==> config.mk <==
export PLATFORM = ihp-sg13g2
export DESIGN_NAME = captura_jogada
export DESIGN_NICKNAME = d
export VERILOG_FILES = /design/src/rtl/jogo_pkg.sv /design/src/rtl/captura_jogada_detector_borda.sv /design/src/rtl/captura_jogada.sv
export SDC_FILE = /design/constraint.sdc
export NUM_CORES = 1
export LEC_CHECK = 0
export BUFFER_PORTS_ARGS = -buffer_cell sg13g2_buf_2
export CAP_MARGIN = 25
export CORE_ASPECT_RATIO = 1.4
export CORE_MARGIN = 25
export CORE_UTILIZATION = 40
export CTS_CLUSTER_DIAMETER = 80
export DETAILED_ROUTE_END_ITERATION = 6
export GPL_TIMING_DRIVEN = 1
export PLACE_DENSITY_LB_ADDON = 0.15
export SYNTH_ARGS = -nofsm -noshare
export SYNTH_HDL_FRONTEND = slang
export SYNTH_HIERARCHICAL = 1
export SYNTH_SLANG_ARGS = --single-unit
==> constraint.sdc <==
create_clock -name clock -period 1.4 [get_ports clock]
set_input_delay 0.07 -clock clock [delete_from_list [all_inputs] [get_ports clock]]
set_output_delay 0.07 -clock clock [all_outputs]
set_load 0.02 [all_outputs]
==> src/rtl/jogo_pkg.sv <==
// Shared definitions for the play-capture unit: state encodings and default board size.
package jogo_pkg;

    localparam int N_BOTOES_PADRAO = 9;
    localparam int IDX_W_PADRAO    = 4;

    typedef enum logic [2:0] {
        OCIOSO        = 3'd0,
        ESPERA_SOLTAR = 3'd1,
        ARMADO        = 3'd2,
        VALIDA        = 3'd3,
        ESPERA_LIBERA = 3'd4
    } estado_t;

    // Idle counter width; keeps at least one bit when the timeout is disabled (0).
    function automatic int largura_contador(input int ciclos);
        return (ciclos < 1) ? 1 : $clog2(ciclos + 1);
    endfunction

endpackage

==> src/rtl/captura_jogada_detector_borda.sv <==
// Button front end: 2-flop synchroniser per bit, optional debounce (DEBOUNCE_EN), rising-edge detect.
// Outputs the settled level vector and a one-cycle rising-edge vector.
module detector_borda #(
    parameter int N          = 9,
    parameter int DEB_CICLOS = 4
) (
    input  logic         clock,
    input  logic         reset,
    input  logic [N-1:0] botoes,
    output logic [N-1:0] nivel,
    output logic [N-1:0] borda
);

    logic [N-1:0] sync1_q, sync1_d;
    logic [N-1:0] sync2_q, sync2_d;
    logic [N-1:0] prev_q,  prev_d;

    always_comb begin
        sync1_d = botoes;
        sync2_d = sync1_q;
        prev_d  = nivel;
    end

    always_ff @(posedge clock) begin
        if (reset) begin
            sync1_q <= '0;
            sync2_q <= '0;
            prev_q  <= '0;
        end else begin
            sync1_q <= sync1_d;
            sync2_q <= sync2_d;
            prev_q  <= prev_d;
        end
    end

`ifdef DEBOUNCE_EN
    localparam int DEB_W = (DEB_CICLOS < 2) ? 1 : $clog2(DEB_CICLOS);

    genvar gi;
    generate
        for (gi = 0; gi < N; gi++) begin : g_filtro
            logic [DEB_W-1:0] cnt_q, cnt_d;
            logic             filt_q, filt_d;

            // Any sample agreeing with the filtered value restarts the stability count.
            always_comb begin
                filt_d = filt_q;
                cnt_d  = '0;
                if (sync2_q[gi] != filt_q) begin
                    if (cnt_q == DEB_W'(DEB_CICLOS - 1)) begin
                        filt_d = sync2_q[gi];
                    end else begin
                        cnt_d = cnt_q + 1'b1;
                    end
                end
            end

            always_ff @(posedge clock) begin
                if (reset) begin
                    cnt_q  <= '0;
                    filt_q <= 1'b0;
                end else begin
                    cnt_q  <= cnt_d;
                    filt_q <= filt_d;
                end
            end

            assign nivel[gi] = filt_q;
        end
    endgenerate
`else
    assign nivel = sync2_q;

    generate
        if (DEB_CICLOS < 1) begin : g_deb_sem_filtro
        end
    endgenerate
`endif

    assign borda = nivel & ~prev_q;

endmodule

==> src/rtl/captura_jogada.sv <==
// Play capture between board buttons and the game FSM; optional button debounce via DEBOUNCE_EN.
// Accepts one fresh single-button press on a free position and holds it until consumed.
module captura_jogada
    import jogo_pkg::*;
#(
    parameter int N_BOTOES       = N_BOTOES_PADRAO,
    parameter int IDX_W          = IDX_W_PADRAO,
    parameter int TIMEOUT_CICLOS = 5000,
    parameter int DEB_CICLOS     = 4
) (
    input  logic                clock,
    input  logic                reset,
    input  logic                habilitar,
    input  logic [N_BOTOES-1:0] ocupadas,
    input  logic [N_BOTOES-1:0] botoes,
    input  logic                consumir,
    output logic                jogada_valida,
    output logic [IDX_W-1:0]    jogada,
    output logic [N_BOTOES-1:0] jogada_onehot,
    output logic                jogada_invalida,
    output logic                timeout,
    output logic [2:0]          db_estado
);

    localparam int CNT_W = largura_contador(TIMEOUT_CICLOS);

    logic [N_BOTOES-1:0] nivel;
    logic [N_BOTOES-1:0] borda;

    detector_borda #(
        .N          (N_BOTOES),
        .DEB_CICLOS (DEB_CICLOS)
    ) u_detector (
        .clock  (clock),
        .reset  (reset),
        .botoes (botoes),
        .nivel  (nivel),
        .borda  (borda)
    );

    // Clearing the lowest set bit leaves something only if two or more edges arrived together.
    logic            borda_multipla;
    logic            borda_ocupada;
    logic [IDX_W-1:0] indice;

    always_comb begin
        borda_multipla = |(borda & (borda - 1'b1));
        borda_ocupada  = |(borda & ocupadas);
        indice         = '0;
        for (int i = 0; i < N_BOTOES; i++) begin
            if (borda[i]) begin
                indice = IDX_W'(i);
            end
        end
    end

    estado_t                estado_q,   estado_d;
    logic [IDX_W-1:0]       jogada_q,   jogada_d;
    logic [N_BOTOES-1:0]    onehot_q,   onehot_d;
    logic                   invalida_q, invalida_d;
    logic                   timeout_q,  timeout_d;
    logic [CNT_W-1:0]       cnt_q,      cnt_d;

    always_comb begin
        estado_d   = estado_q;
        jogada_d   = jogada_q;
        onehot_d   = onehot_q;
        invalida_d = 1'b0;
        timeout_d  = 1'b0;
        cnt_d      = '0;

        if (!habilitar) begin
            estado_d = OCIOSO;
        end else begin
            unique case (estado_q)
                OCIOSO: begin
                    estado_d = ESPERA_SOLTAR;
                end
                ESPERA_SOLTAR: begin
                    if (nivel == '0) begin
                        estado_d = ARMADO;
                    end
                end
                ARMADO: begin
                    if (borda_multipla || (|borda && borda_ocupada)) begin
                        invalida_d = 1'b1;
                        estado_d   = ESPERA_SOLTAR;
                    end else if (|borda) begin
                        jogada_d = indice;
                        onehot_d = borda;
                        estado_d = VALIDA;
                    end else if (TIMEOUT_CICLOS != 0) begin
                        // A press on the limit cycle wins above, so no pulse is lost or doubled.
                        if (cnt_q == CNT_W'(TIMEOUT_CICLOS - 1)) begin
                            timeout_d = 1'b1;
                        end else begin
                            cnt_d = cnt_q + 1'b1;
                        end
                    end
                end
                VALIDA: begin
                    if (consumir) begin
                        estado_d = ESPERA_LIBERA;
                    end
                end
                ESPERA_LIBERA: begin
                    if (nivel == '0) begin
                        estado_d = ARMADO;
                    end
                end
                default: begin
                    estado_d = OCIOSO;
                end
            endcase
        end
    end

    always_ff @(posedge clock) begin
        if (reset) begin
            estado_q   <= OCIOSO;
            jogada_q   <= '0;
            onehot_q   <= '0;
            invalida_q <= 1'b0;
            timeout_q  <= 1'b0;
            cnt_q      <= '0;
        end else begin
            estado_q   <= estado_d;
            jogada_q   <= jogada_d;
            onehot_q   <= onehot_d;
            invalida_q <= invalida_d;
            timeout_q  <= timeout_d;
            cnt_q      <= cnt_d;
        end
    end

    assign jogada_valida   = (estado_q == VALIDA);
    assign jogada          = jogada_q;
    assign jogada_onehot   = jogada_valida ? onehot_q : '0;
    assign jogada_invalida = invalida_q;
    assign timeout         = timeout_q;
    assign db_estado       = estado_q;

endmodule

==> ihp-sg13g2_excerpts/config.mk <==
# Some lines of ihp-sg13g2/config.mk
# The design's config.mk overrides what is set with ?=.
export DONT_USE_CELLS += \
sg13g2_lgcp_1 \
sg13g2_sighold \
sg13g2_slgcp_1 \
sg13g2_dfrbp_2
export CORE_MARGIN ?= 17.5
export PLACE_DENSITY ?= 0.65
export MIN_ROUTING_LAYER    ?= Metal2
export MAX_ROUTING_LAYER    ?= Metal5
==> ihp-sg13g2_excerpts/tech.lef <==
# Some lines of ihp-sg13g2/lef/sg13g2_tech.lef
LAYER Metal2
  TYPE ROUTING ;
  DIRECTION VERTICAL ;
  PITCH 0.48 ;
  WIDTH 0.20 ;
END Metal2
LAYER Metal3
  TYPE ROUTING ;
  DIRECTION HORIZONTAL ;
  PITCH 0.42 ;
  WIDTH 0.20 ;
END Metal3
LAYER Metal4
  TYPE ROUTING ;
  DIRECTION VERTICAL ;
  PITCH 0.48 ;
  WIDTH 0.20 ;
END Metal4
LAYER Metal5
  TYPE ROUTING ;
  DIRECTION HORIZONTAL ;
  PITCH 0.42 ;
  WIDTH 0.20 ;
END Metal5
# Some lines of ihp-sg13g2/lef/sg13g2_stdcell.lef
SITE CoreSite
  CLASS CORE ;
  SIZE 0.48 BY 3.78 ;
END CoreSite
==> ihp-sg13g2_excerpts/setRC.tcl <==
# Some lines of ihp-sg13g2/setRC.tcl
# kohm/um and pF/um, for estimates until the routed wires are extracted.
set_layer_rc -layer Metal2 -resistance 2.53519E-03 -capacitance 1.69121E-04
set_layer_rc -layer Metal3 -resistance 1.54329E-03 -capacitance 1.82832E-04
set_layer_rc -layer Metal4 -resistance 6.31424E-04 -capacitance 1.66454E-04
set_layer_rc -layer Metal5 -resistance 6.84051E-04 -capacitance 8.57431E-05
set_wire_rc -signal -resistance 2.07259E-03 -capacitance 1.73072E-04
set_wire_rc -clock -resistance 2.48603E-03 -capacitance 1.44812E-04
==> ihp-sg13g2_excerpts/cells.lib <==
/* Excerpt of the cell library that the flow read, with its values unchanged. It holds, for a
   selection of cell families, the type with the most instances after synthesis of run 1. Some cells
   of the worst setup path after layout of run 1 are included. Delay tables are given for some arcs
   of that path, cut to the rows and columns near its slews and loads. Of an arc's conditions, only
   those that set its delay on the path are kept. The other tables are samples, cut to their first
   index points. Other cells, attributes and tables are omitted. */
/* ihp-sg13g2/lib/sg13g2_stdcell_typ_1p20V_25C.lib */
library (sg13g2_stdcell_typ_1p20V_25C) {
  delay_model : table_lookup;
  capacitive_load_unit (1,pf);
  leakage_power_unit : "1pW";
  time_unit : "1ns";
  voltage_unit : "1V";
  nom_temperature : 25;
  nom_voltage : 1.2;
  operating_conditions (sg13g2_stdcell_typ_1p20V_25C) {
    process : 1;
    temperature : 25;
    voltage : 1.2;
  }
  power_lut_template (POWER_7x7ds1) {
    variable_1 : input_transition_time;
    variable_2 : total_output_net_capacitance;
  }
  lu_table_template (TIMING_DELAY_7x7ds1) {
    variable_1 : input_net_transition;
    variable_2 : total_output_net_capacitance;
  }
  power_lut_template (passive_POWER_7x1ds1) {
    variable_1 : input_transition_time;
  }
  cell (sg13g2_and2_1) {
    area : 9.072;
    cell_leakage_power : 137.61;
    pin (X) {
      direction : "output";
      function : "(A*B)";
    }
    pin (A) {
      direction : "input";
      capacitance : 0.00254256;
    }
    pin (B) {
      direction : "input";
      capacitance : 0.00253612;
    }
  }
  cell (sg13g2_and3_2) {
    area : 12.7008;
    pin (X) {
      direction : "output";
      function : "(A*B*C)";
      timing () {
        related_pin : "A";
        timing_sense : positive_unate;
        timing_type : combinational;
        cell_rise (TIMING_DELAY_7x7ds1) {
          index_1 ("0.0186, 0.0966");
          index_2 ("0.001, 0.0468, 0.078");
          values ( \
            "0.112059, 0.200639, 0.246412", \
            "0.146686, 0.235933, 0.281374" \
          );
        }
      }
    }
    pin (A) {
      direction : "input";
      capacitance : 0.00255446;
    }
    pin (B) {
      direction : "input";
      capacitance : 0.00252396;
    }
    pin (C) {
      direction : "input";
      capacitance : 0.00252784;
    }
  }
  cell (sg13g2_buf_2) {
    area : 9.072;
    pin (X) {
      direction : "output";
      function : "A";
      timing () {
        related_pin : "A";
        timing_sense : positive_unate;
        timing_type : combinational;
        cell_rise (TIMING_DELAY_7x7ds1) {
          index_1 ("0.0186, 0.0966");
          index_2 ("0.001, 0.0468");
          values ( \
            "0.0560683, 0.126202", \
            "0.0935084, 0.164723" \
          );
        }
      }
    }
    pin (A) {
      direction : "input";
      capacitance : 0.00261926;
    }
  }
  cell (sg13g2_dfrbpq_1) {
    area : 48.9888;
    cell_leakage_power : 510.516;
    pin (Q) {
      direction : "output";
      function : "IQ";
      timing () {
        related_pin : "CLK";
        timing_sense : non_unate;
        timing_type : rising_edge;
        cell_fall (TIMING_DELAY_7x7ds1) {
          index_1 ("0.0186, 0.0966");
          index_2 ("0.001, 0.0234");
          values ( \
            "0.154285, 0.209118", \
            "0.191894, 0.246853" \
          );
        }
      }
    }
    pin (CLK) {
      direction : "input";
      capacitance : 0.00276968;
      internal_power () {
        rise_power (passive_POWER_7x1ds1) {
          index_1 ("0.0186, 0.0966, 0.174");
          values ( \
            "0.0110468, 0.0106605, 0.0106869" \
          );
        }
      }
    }
    pin (D) {
      direction : "input";
      capacitance : 0.00141962;
    }
    pin (RESET_B) {
      direction : "input";
      capacitance : 0.00508666;
    }
    ff (IQ,IQN) {
      clear : "RESET_B'";
      clocked_on : "CLK";
      next_state : "D";
    }
  }
  cell (sg13g2_mux2_1) {
    area : 18.144;
    cell_leakage_power : 246.339;
    pin (X) {
      direction : "output";
      function : "(!S*A0)+(S*A1)";
    }
    pin (A0) {
      direction : "input";
      capacitance : 0.00278055;
    }
    pin (A1) {
      direction : "input";
      capacitance : 0.00288461;
    }
    pin (S) {
      direction : "input";
      capacitance : 0.00505031;
    }
  }
  cell (sg13g2_mux2_2) {
    area : 19.9584;
    pin (X) {
      direction : "output";
      function : "(!S*A0)+(S*A1)";
      timing () {
        related_pin : "S";
        timing_sense : negative_unate;
        timing_type : combinational;
        when : "(A0 * !A1)";
        cell_fall (TIMING_DELAY_7x7ds1) {
          index_1 ("0.0186, 0.0966");
          index_2 ("0.001, 0.0468");
          values ( \
            "0.15996, 0.238554", \
            "0.193317, 0.272163" \
          );
        }
      }
    }
    pin (A0) {
      direction : "input";
      capacitance : 0.00277208;
    }
    pin (A1) {
      direction : "input";
      capacitance : 0.00287527;
    }
    pin (S) {
      direction : "input";
      capacitance : 0.00504218;
    }
  }
  cell (sg13g2_nand3_1) {
    area : 9.072;
    cell_leakage_power : 87.1848;
    pin (Y) {
      direction : "output";
      function : "!(A*B*C)";
    }
    pin (A) {
      direction : "input";
      capacitance : 0.00287977;
    }
    pin (B) {
      direction : "input";
      capacitance : 0.00300949;
    }
    pin (C) {
      direction : "input";
      capacitance : 0.00297917;
    }
  }
  cell (sg13g2_nand4_1) {
    area : 10.8864;
    pin (Y) {
      direction : "output";
      function : "!(A*B*C*D)";
      timing () {
        related_pin : "D";
        timing_sense : negative_unate;
        timing_type : combinational;
        cell_rise (TIMING_DELAY_7x7ds1) {
          index_1 ("0.0186, 0.0966");
          index_2 ("0.001, 0.0234");
          values ( \
            "0.0341768, 0.100116", \
            "0.0675785, 0.143957" \
          );
        }
      }
    }
    pin (A) {
      direction : "input";
      capacitance : 0.00287103;
    }
    pin (B) {
      direction : "input";
      capacitance : 0.00301034;
    }
    pin (C) {
      direction : "input";
      capacitance : 0.00302907;
    }
    pin (D) {
      direction : "input";
      capacitance : 0.00299934;
    }
  }
  cell (sg13g2_nor2b_1) {
    area : 9.072;
    cell_leakage_power : 130.258;
    pin (Y) {
      direction : "output";
      function : "!(A+!B_N)";
      internal_power () {
        related_pin : "B_N";
        rise_power (POWER_7x7ds1) {
          index_1 ("0.0186, 0.0966, 0.174");
          index_2 ("0.001, 0.0234, 0.039");
          values ( \
            "0.00436584, 0.0045332, 0.00452125", \
            "0.00426615, 0.00448037, 0.00457411", \
            "0.00423278, 0.00442954, 0.00443637" \
          );
        }
      }
    }
    pin (A) {
      direction : "input";
      capacitance : 0.00292348;
    }
    pin (B_N) {
      direction : "input";
      capacitance : 0.00226593;
    }
  }
  cell (sg13g2_nor4_2) {
    area : 21.7728;
    pin (Y) {
      direction : "output";
      function : "!(A+B+C+D)";
      timing () {
        related_pin : "A";
        timing_sense : negative_unate;
        timing_type : combinational;
        cell_rise (TIMING_DELAY_7x7ds1) {
          index_1 ("0.0186, 0.0966");
          index_2 ("0.001, 0.0468");
          values ( \
            "0.111204, 0.386114", \
            "0.13666, 0.41212" \
          );
        }
      }
    }
    pin (A) {
      direction : "input";
      capacitance : 0.00575888;
    }
    pin (B) {
      direction : "input";
      capacitance : 0.00571716;
    }
    pin (C) {
      direction : "input";
      capacitance : 0.00567206;
    }
    pin (D) {
      direction : "input";
      capacitance : 0.00553397;
    }
  }
}
=== Cells and area after synthesis of run 1, for the excerpt's cell types ===
{| class="wikitable"
|+ Cells by type
! cell type !! count !! area (um^2)
|-
| dfrbpq_1 || 57 || 2,792.4
|-
| nor2b_1 || 35 || 317.5
|-
| nand3_1 || 12 || 108.9
|-
| mux2_1 || 11 || 199.6
|-
| and2_1 || 11 || 99.8
|-
| nand4_1 || 4 || 43.5
|-
| mux2_2 || 2 || 39.9
|-
| nor4_2 || 1 || 21.8
|-
| and3_2 || 1 || 12.7
|-
| buf_2 || 1 || 9.1
|-
| types not in the excerpt (21) || 123 || 1,311.7
|-
| total || 258 || 4,956.8
|}

=== Worst setup path after layout of run 1, arc by arc ===
With extracted wires. A load is pins plus wire; the timer also models wire resistance, so a delay can differ from the table's value at that load.

* Kind: reg-to-reg
* Launch clock arrival: 0.3331 ns

{| class="wikitable"
|+ Arc by arc
! cell type !! arc !! transitions !! wire delay to the input (ns) !! slew at the input (ns) !! load capacitance (pF) !! arc delay (ns)
|-
| dfrbpq_1 || CLK -> Q || rise -> fall || 0.0000 || 0.0334 || 0.0092 || 0.1815
|-
| nor2b_1 || B_N -> Y || fall -> fall || 0.0001 || 0.0370 || 0.0108 || 0.0906
|-
| nor4_2 || A -> Y || fall -> rise || 0.0001 || 0.0458 || 0.0192 || 0.2293
|-
| nand4_1 || C -> Y || rise -> fall || 0.0000 || 0.2211 || 0.0034 || 0.1515
|-
| nand4_1 || D -> Y || fall -> rise || 0.0000 || 0.0929 || 0.0077 || 0.0886
|-
| and3_2 || A -> X || rise -> rise || 0.0000 || 0.0662 || 0.0083 || 0.1473
|-
| buf_2 || A -> X || rise -> rise || 0.0001 || 0.0435 || 0.0280 || 0.1093
|-
| mux2_2 || S -> X || rise -> fall || 0.0005 || 0.0668 || 0.0024 || 0.1829
|}

* Arrival time: 1.5149 ns
* Data required time: 1.6097 ns
* Path slack: 0.0948 ns

==> results of run 1 <==
final timing paths:
path                                       startpoint                  end
worst max-delay path              u_detector/nivel[0]          onehot_q[6]
worst min-delay path                            reset            jogada[3]
worst max register to register    u_detector/nivel[0]          onehot_q[6]
worst min register to register  u_detector/sync1_q[8]  u_detector/nivel[8]
kinds of logic (layout without fill, tap and decap cells):
family                    after synthesis  count (layout)  share of synthesized area
DFF                                    57              57                     0.5633
xor gates and xnor gates               13              13                    0.03807
and+or+nand+nor                       136             136                     0.2610
other                                   2              57                   0.002928
buffers and inverters                  18             102                    0.04978
AOI/OAI and AO/OA                      19              19                    0.03658
muxes                                  13              13                    0.04832
routing by layer:
layer / wire length [microns] / part of all wire
Metal5: 0 / 0
Metal3: 3123 / 0.41
Metal4: 112 / 0.015
Metal2: 4433 / 0.58
area by class of cell:
type / count / area, sq um
clock buffers: 17 / 391.9
inverters: 9 / 48.99
fillers: 696 / 5732
clock inverters: 7 / 38.10
multi-input cells: 181 / 1914
tie cells: 57 / 413.7
repair buffers: 69 / 698.5
flip-flops and latches: 57 / 2792
critical path: stages (launching register included):
cell	delay, ns
dfrbpq_1	0.18
nor2b_1	0.09
nor4_2	0.23
nand4_1	0.15
nand4_1	0.09
and3_2	0.15
buf_2	0.11
mux2_2	0.18
synthesized netlist by cell type:
library cell	instances	area share
a21o_1	1	0.0026
a21oi_1	7	0.013
a22oi_1	3	0.0066
and2_1	11	0.020
and3_1	2	0.0051
and3_2	1	0.0026
and4_1	1	0.0029
buf_1	4	0.0059
buf_16	3	0.027
buf_2	1	0.0018
buf_8	1	0.0048
dfrbpq_1	57	0.56
inv_1	9	0.0099
mux2_1	11	0.040
mux2_2	2	0.0081
nand2_1	7	0.010
nand2b_1	4	0.0073
nand3_1	12	0.022
nand4_1	4	0.0088
nor2_1	26	0.038
nor2_2	1	0.0022
nor2b_1	35	0.064
nor2b_2	20	0.051
nor3_1	4	0.0073
nor4_1	5	0.011
nor4_2	1	0.0044
o21ai_1	8	0.015
or2_1	2	0.0037
tiehi	2	0.0029
xnor2_1	5	0.015
xor2_1	8	0.023
what timing repair did:
action | in CTS | in global routing
hold endpoints to repair | 12 | 0
gates resized for setup | 0 | 6
hold buffers | 12 | 0
endpoints found under the setup margin | 0 | 25
where the power goes:
group	total, mW	switching, mW	internal (mW)
registers	2.25	0.00958	2.24
logic	0.192	0.0938	0.0981
clock network	1.35	0.479	0.874
total	3.79	0.582	3.21
through the flow:
stage                 util  hold slack, ns  cells  power (mW)  cell area [sq um]
floorplan                -          0.1587    313       2.401               5356
global placement    0.4698          0.2245    361       2.438               5652
detailed placement  0.4698          0.2237    361       2.439               5652
CTS                 0.5219        0.005450    397       3.831               6278
global route        0.5235        0.006296    397       3.932               6298
finish              0.5235         0.01557    397       3.794               6298
state kept, by name, summed over array words and instances (netlist names):
signal / cells
cnt_q: 13
u_detector/nivel: 9
u_detector/prev_q: 9
u_detector/sync1_q: 9
onehot_q: 8
jogada: 4
db_estado: 3
jogada_invalida: 1
timeout: 1
==> flow_summary.yaml, run 1 <==
run_status:
  status: "finished with violations"
  violations: "fanout limit"
grt:
  use_metal4: 0
  metal3_usage: 0.06471
  grt_use_total: 0.04352
  antenna_found_initial: 0
  grt_max_degree: 17
  grt_pass1_vias: 1972
  use_metal2: 0.1155
  grt_pass1_wl_microns: 12410
  busiest_layer: "Metal2"
  overflow: 0
placed_design:
  place_congestion: 0.4896
  place_hpwl_microns: 5932
  port_buffers: 40
  place_ws_ns: 0.06463
sta:
  fin_setup_tns_ns: 0
  final.setup.worst_slack_ns: 0.09478
  worstMarginPinSlew_ns: 0.2750
  hold_violations: 0
  grt_setup_unrepaired: "false"
  maxSlewHeadroom: 0.8903
  setup-violations-final: 0
  clock_skew_ns: 0.007853
  fanout_violations: 1
  drv_slew: 0
  post-route-min-period_ns: 1.305
  fin_crit_sh: 0.9323
  timing.fmax_mhz: 766.2
critical_path:
  path_max_fanout: 5
  cp-start-kind: "flop"
  crit_type: "reg2reg"
  worstPathRequired_ns: 1.61
  crit_path_end_kind: "flop"
  reg2regPathDepth: 7
  r2r_slack_ns: 0.09
  arrival_ns: 1.51
drt:
  drc: 0
  via_per_inst: 4.783
  firstDrtPassIters: 4
  via_count: 1899
  wirelength_microns: 7669
  first_iter_violations: 82
  routedWlPerCell_microns: 19.32
  drtAntennaViolNets: 0
die:
  num_io_pins: 41
  chipWidth_microns: 144.1
  num_rows: 34
  initial_core_util: 0.4121
  die-area_sq_mm: 0.02618
  core-area_sq_mm: 0.01203
  die-height_microns: 181.7
  taps: 0
clocking:
  cts_buffers: 17
  cts-root-buf: "buf_4"
  clk_pin_slew_ns: 0.03
  tritoncts: "built"
  htree_levels: 4
  clock_tree.buffer_depth: 2
  clock_latency_ns: 0.33
  cts_sinks: 57
  postCtsSetupRepairBufs: 0
synth:
  ys_ff_latch: 57
  postSynthAreaPerCell_sq_um: 19.21
  netlist_area_sq_mm: 0.004957
  ys_seq_area_frac: 0.5633
  ys_warn_count: 4
  ys_types: 31
  synth_cells: 258
layout:
  drive_gt1_frac: 0.2292
  nets: 414
  areaGrowthSynthToFinish_pct: 27.05
  antennaDiodeCount: 0
  most-common-layout-cells: "dfrbpq_1 (57), tiehi (57), buf_2 (45)"
power:
  worst_ir_drop_vdd_uv: 2790
  p_leak_nw: 389.0
  pwr_density_cell_mw_per_mm2: 602.5
hold_path:
  worst_hold_path_type: "in2reg"
  whs_path_depth: 3
job:
  cap_viol_max_count: 0
Power figures use the tool's default switching activity.
==> run 2: changes to the inputs <==
--- a/config.mk
+++ b/config.mk
@@ -5,8 +5,11 @@
 export SDC_FILE = /design/constraint.sdc
 export NUM_CORES = 1
 export LEC_CHECK = 0
+export ABC_AREA = 1
 export BUFFER_PORTS_ARGS = -buffer_cell sg13g2_buf_2
 export CAP_MARGIN = 25
+export CELL_PAD_IN_SITES_DETAIL_PLACEMENT = 0
+export CELL_PAD_IN_SITES_GLOBAL_PLACEMENT = 1
 export CORE_ASPECT_RATIO = 1.4
 export CORE_MARGIN = 25
 export CORE_UTILIZATION = 40
==> run 2 against run 1 <==
  * The run still ends with fanout limit unresolved
  * Register-to-register slack barely moved
  * Sequential power barely moved
  * Worst hold slack improved by 0.037 ns
  * Cell count rose by 25%
  * Maximum frequency fell by 0.25%
  * Utilization rose by 0.90 points
  * Sequential cell count did not move
  * Area after synthesis rose by 4.5%
  * Via count rose by 20%
  * Cell area rose by 6.9%
  * Largest cell class unchanged
  * Largest power group unchanged
==> flow_summary.yaml, run 2 <==
layout:
  finalInstanceArea_sq_mm: 0.006730
  most-common-layout-cells: "inv_1 (63), tiehi (57), dfrbpq_1 (55)"
  largest_reg_flops: 13
  nets: 513
  antennaDiodeCount: 0
  fillers: 756
  multiInputGateArea_sq_mm: 0.001941
  instances_no_fill: 496
  drive_gt1_frac: 0.2581
  regMostFlops: "cnt_q"
  areaGrowthSynthToFinish_pct: 29.96
  regArea_sq_mm: 0.002796
  final_util: 0.5325
  layout_commonest_cell: "inv_1"
synth:
  ys.flop_type: "dfrbpq_1"
  synth_common_cells: "nor2_1 (64), inv_1 (60), dfrbpq_1 (57)"
  ys_warn_count: 4
  synth_cells: 342
  netlist_area_sq_mm: 0.005178
  postSynthAreaPerCell_sq_um: 15.14
  synth.top_cell.area_share: 0.5392
  ys_types: 25
  ys_ff_latch: 57
  yosys-top-cells-area: "dfrbpq_1 (54%), nor2_1 (9.0%), nand2_1 (6.9%), inv_1 (6.3%), nor2_2 (6.1%)"
  ys_seq_area_frac: 0.5392
  yosysMostFrequentCell: "nor2_1"
  synth_top_area_cell: "dfrbpq_1"
grt:
  grt_pass1_wl_microns: 13890
  grt_pass1_vias: 2263
  use_metal2: 0.1370
  metal3_usage: 0.06077
  grt_use_total: 0.04699
  grt_max_degree: 17
  use_metal4: 0
  busiest_layer: "Metal2"
  antenna_found_initial: 0
  overflow: 0
sta:
  timing.fmax_mhz: 764.2
  hold-worst-slack_ns: 0.05301
  worstMarginPinSlew_ns: 0.2735
  fin_crit_sh: 0.9347
  hold_violations: 0
  clock_skew_ns: 0.005159
  grt_setup_unrepaired: "true"
  fanout_violations: 1
  setup-violations-final: 0
  maxSlewHeadroom: 0.8909
  drv_slew: 0
  post-route-min-period_ns: 1.309
die:
  chipWidth_microns: 146.2
  initial_core_util: 0.4098
  die-height_microns: 184.6
  die-area_sq_mm: 0.02698
  taps: 0
  core-area_sq_mm: 0.01264
  num_rows: 35
  num_io_pins: 41
power:
  worst_ir_drop_vdd_uv: 4794
  power.share.clock: 0.353
  p_leak_nw: 398.5
  p_sw_mw: 0.6274
  pwr-share-comb: 0.060
  seqPwrFrac: 0.587
  intPower_mw: 3.211
  swShare: 0.1635
  p_total_mw: 3.839
  pwr_density_cell_mw_per_mm2: 570.4
placed_design:
  place_congestion: 0.4866
  place_inst: 447
  port_buffers: 40
  placed_cell_area_sq_mm: 0.005908
  place_hpwl_microns: 6795
drt:
  first_iter_violations: 124
  routedWlPerCell_microns: 17.47
  wirelength_microns: 8667
  metal2_length_microns: 5456
  drtAntennaViolNets: 0
  firstDrtPassIters: 4
  via_per_inst: 4.585
  drc: 0
  dr_wl_metal4_microns: 180
  wl_metal3_microns: 3030
  via_count: 2274
clocking:
  clk_pin_slew_ns: 0.03
  cts_buffers: 17
  cts-root-buf: "buf_4"
  clock_tree.buffer_depth: 2
  tritoncts: "built"
  cts_sinks: 57
  clock_latency_ns: 0.33
  htree_levels: 4
job:
  cap_viol_max_count: 0
run_status:
  violations: "fanout limit"
  status: "finished with violations"
critical_path:
  cp-start-kind: "flop"
  r2r_slack_ns: 0.09
  arrival_ns: 1.52
  crit_type: "reg2reg"
  path_max_fanout: 8
  worstPathRequired_ns: 1.61
  crit_path_end_kind: "flop"
hold_path:
  worst_hold_path_type: "in2reg"
run 2: critical path, stage by stage, from the launching register on:
cell and delay, ns:
dfrbpq_2 0.19, inv_4 0.03, nor2_2 0.05, nor2_2 0.09, buf_1 0.09, nor2_2 0.03
nor2_2 0.05, nand2_1 0.05, nor2_1 0.06, nand2_1 0.07, nor2_2 0.10, buf_2 0.14
nand4_1 0.11, nand2_1 0.07, nor2_1 0.04
run 2: layout make-up:
class / instances / share of cell area
inverters: 61 / 0.05123
multi-input cells: 213 / 0.2885
repair buffers: 84 / 0.1194
clock inverters: 7 / 0.005662
tie cells: 57 / 0.06147
flip-flops and latches: 57 / 0.4155
clock buffers: 17 / 0.05824
run 2: worst paths after layout:
| kind | start | endpoint | cells past startpoint |
|---|---|---|---|
| worst max register to register | u_detector/nivel[3] | onehot_q[3] | 14 |
| worst min register to register | u_detector/sync1_q[8] | u_detector/nivel[8] | 2 |
| worst min-delay path | habilitar | timeout | 5 |
| worst max-delay path | u_detector/nivel[3] | onehot_q[3] | 14 |
run 2: kinds of logic (layout without fill, tap and decap cells):
logic type      Yosys count  count (layout)  synth area share
other cells               2              57          0.002803
compound gates           14              14           0.02523
flops                    57              57            0.5392
buf+inv                  70             169            0.1009
simple gates            199             199            0.3318
run 2: routing by layer:
metal | part of all wire | up-vias
Metal5 | 0 | -
Metal4 | 0.021 | 0
Metal3 | 0.35 | 26
Metal2 | 0.63 | 913
Metal1 | - | 1335
run 2: repair_timing:
item                                   CTS  global route
gates cloned                             0             0
endpoints found under the hold margin   11             0
pin swaps                                0            28
setup endpoints to repair                9            34
resized for setup                        2            30
hold buffers                            11             0
setup buffers                            1            13
run 2: metrics by stage:
step / setup TNS [ns] / worst slack [ns]
after detailed placement: -0.1411 / -0.03252
after global routing: -0.3591 / -0.04979
after CTS: 0 / 0.007001
final: 0 / 0.09145
after floorplan: 0 / 0.1966
after global placement: 0 / 0.008393
run 2: power by group through the flow:
stage | logic (mW) | registers [mW] | clock network [mW]
6_report | 0.229 | 2.25 | 1.36
5_1_grt | 0.260 | 2.25 | 1.47
4_1_cts | 0.213 | 2.25 | 1.39
3_5_place_dp | 0.192 | 2.27 | 0
3_3_place_gp | 0.191 | 2.27 | 0
2_1_floorplan | 0.146 | 2.27 | 0
==> run 3: changes to the inputs <==
--- a/config.mk
+++ b/config.mk
@@ -6,7 +6,7 @@
 export NUM_CORES = 1
 export LEC_CHECK = 0
 export ABC_AREA = 1
-export BUFFER_PORTS_ARGS = -buffer_cell sg13g2_buf_2
+export BUFFER_PORTS_ARGS = -buffer_cell sg13g2_buf_4
 export CAP_MARGIN = 25
 export CELL_PAD_IN_SITES_DETAIL_PLACEMENT = 0
 export CELL_PAD_IN_SITES_GLOBAL_PLACEMENT = 1
@@ -14,6 +14,7 @@
 export CORE_MARGIN = 25
 export CORE_UTILIZATION = 40
 export CTS_CLUSTER_DIAMETER = 80
+export CTS_CLUSTER_SIZE = 5
 export DETAILED_ROUTE_END_ITERATION = 6
 export GPL_TIMING_DRIVEN = 1
 export PLACE_DENSITY_LB_ADDON = 0.15
==> run 3 against run 2 <==
  * Critical path type unchanged
  * Utilization up 1.7 points
  * Global-route usage hardly changed
  * Largest cell class unchanged
  * Highest routed layer unchanged
  * The run still ends with fanout limit unresolved
  * Critical endpoint is now onehot_q[1]
  * Setup slack improved by 0.0023 ns
  * Clock power is essentially flat
  * Power grew 0.70%
==> flow_summary.yaml, run 3 (same netlist as run 2, synthesis figures left out) <==
run_status:
  status: "finished with violations"
  violations: "fanout limit"
sta:
  worstMarginPinSlew_ns: 0.2387
  drv_slew: 0
  maxSlewHeadroom: 0.9048
  clock_skew_ns: 0.004926
  fin_crit_sh: 0.9330
  timing.fmax_mhz: 765.5
  fanout_violations: 1
  hold_violations: 0
  setup-violations-final: 0
  post-route-min-period_ns: 1.306
placed_design:
  place_congestion: 0.4876
  port_buffers: 40
  place_inst: 447
  placed_cell_area_sq_mm: 0.006113
  place_hpwl_microns: 6648
layout:
  layout_commonest_cell: "inv_1"
  antennaDiodeCount: 0
  areaGrowthSynthToFinish_pct: 34.02
  largest_reg_flops: 13
  finalInstanceArea_sq_mm: 0.006940
  nets: 512
  drive_gt1_frac: 0.2505
  most-common-layout-cells: "inv_1 (60), tiehi (57), nor2_1 (56)"
  regMostFlops: "cnt_q"
  multiInputGateArea_sq_mm: 0.001905
  fillers: 740
  regArea_sq_mm: 0.002796
  instances_no_fill: 495
die:
  initial_core_util: 0.4098
  core-area_sq_mm: 0.01264
  die-area_sq_mm: 0.02698
  num_rows: 35
  num_io_pins: 41
  taps: 0
  die-height_microns: 184.6
  chipWidth_microns: 146.2
power:
  pwr-share-comb: 0.067
  swShare: 0.1619
  pwr_density_cell_mw_per_mm2: 557.0
  p_sw_mw: 0.6260
  p_leak_nw: 390.7
  power.share.clock: 0.350
  worst_ir_drop_vdd_uv: 3417
  intPower_mw: 3.239
  seqPwrFrac: 0.583
clocking:
  clock_tree.buffer_depth: 2
  clk_pin_slew_ns: 0.03
  cts_sinks: 57
  cts-root-buf: "buf_4"
  clock_latency_ns: 0.33
  cts_buffers: 17
  tritoncts: "built"
  htree_levels: 4
critical_path:
  arrival_ns: 1.52
  crit_path_end_kind: "flop"
  crit_type: "reg2reg"
  reg2regPathDepth: 14
  cp-start-kind: "flop"
  r2r-end: "onehot_q[1]"
  r2r-start: "u_detector/nivel[3]"
  path_max_fanout: 4
  worstPathRequired_ns: 1.61
  r2r_slack_ns: 0.09
hold_path:
  holdCritStartpoint: "habilitar"
  worst_hold_path_type: "in2reg"
  whs_path_depth: 5
  whs_endpoint: "timeout"
drt:
  routedWlPerCell_microns: 17.31
  via_per_inst: 4.602
  first_iter_violations: 116
  firstDrtPassIters: 4
  via_count: 2278
  wirelength_microns: 8567
  drc: 0
  drtAntennaViolNets: 0
job:
  cap_viol_max_count: 0
grt:
  antenna_found_initial: 0
  grt_max_degree: 17
  grt_pass1_wl_microns: 13810
  overflow: 0
  grt_pass1_vias: 2276
  grt_use_total: 0.04725
## run 3: cell types whose count changed in the layout (fill, tap and decap cells not counted), sizes merged
cell	before	now
buf	90	88
dlygate4sd3	11	12
## run 3: worst max path at each step
| stage | cells after the start | startpoint | endpoint |
|---|---|---|---|
| after floorplan | 14 | u_detector/nivel[3] | jogada[0] |
| after global placement | 10 | u_detector/nivel[1] | jogada[0] |
| after detailed placement | 13 | u_detector/nivel[7] | jogada[0] |
| after CTS | 14 | u_detector/nivel[7] | onehot_q[5] |
| after global routing | 14 | u_detector/nivel[3] | onehot_q[7] |
| final | 14 | u_detector/nivel[3] | onehot_q[1] |
## run 3: worst max-delay path, cell delays in order, from the launching register on
cell,delay [ns]
dfrbpq_2,0.18
inv_2,0.04
nor2_2,0.05
nor2_2,0.09
nand2_2,0.09
nand2_1,0.05
nand2_1,0.06
nor2_1,0.07
nand2_1,0.07
nor2_2,0.12
nand2_2,0.07
nor2b_2,0.08
buf_2,0.11
nor2_1,0.04
nor2_1,0.06
## run 3: layer usage
layer   track usage  part of all wire  routed length (microns)
Metal3      0.06219              0.35                     3036
Metal2       0.1351              0.63                     5366
Metal4     0.001202             0.019                      165
Metal5            0                 0                        0
## run 3: through the flow
step	TNS [ns]	setup WS (ns)	power (mW)	utilization	hold WS, ns
6_report	0	0.09374	3.865	0.5492	0.02890
3_3_place_gp	-0.01312	-0.01312	2.474	0.4837	0.2143
3_5_place_dp	-0.005122	-0.005122	2.475	0.4837	0.2129
2_1_floorplan	0	0.1966	2.418	-	0.1497
5_1_grt	-0.1194	-0.02004	4.016	0.5492	0.03285
4_1_cts	0	0.003756	3.880	0.5342	0.01832
## run 3: final cells by class
type,count,area share
Tie cell,57,0.05961
Multi-Input combinational cell,213,0.2745
Timing Repair Buffer,83,0.1511
Clock buffer,17,0.05647
Sequential cell,57,0.4029
Clock inverter,7,0.005490
Inverter,61,0.04993
## run 3: power groups by stage
stage	clock network [mW]	logic, mW	registers (mW)
after floorplan	0	0.146	2.27
after global placement	0	0.202	2.27
after detailed placement	0	0.203	2.27
after CTS	1.40	0.226	2.25
after global routing	1.47	0.288	2.25
final	1.35	0.257	2.25
## run 3: what timing repair did
item / 4_1_cts / 5_1_grt
setup buffers: 0 / 12
gates resized for setup: 3 / 28
hold endpoints to repair: 15 / 0
setup endpoints to repair: 17 / 34
pin swaps: 0 / 15
hold buffers: 12 / 0
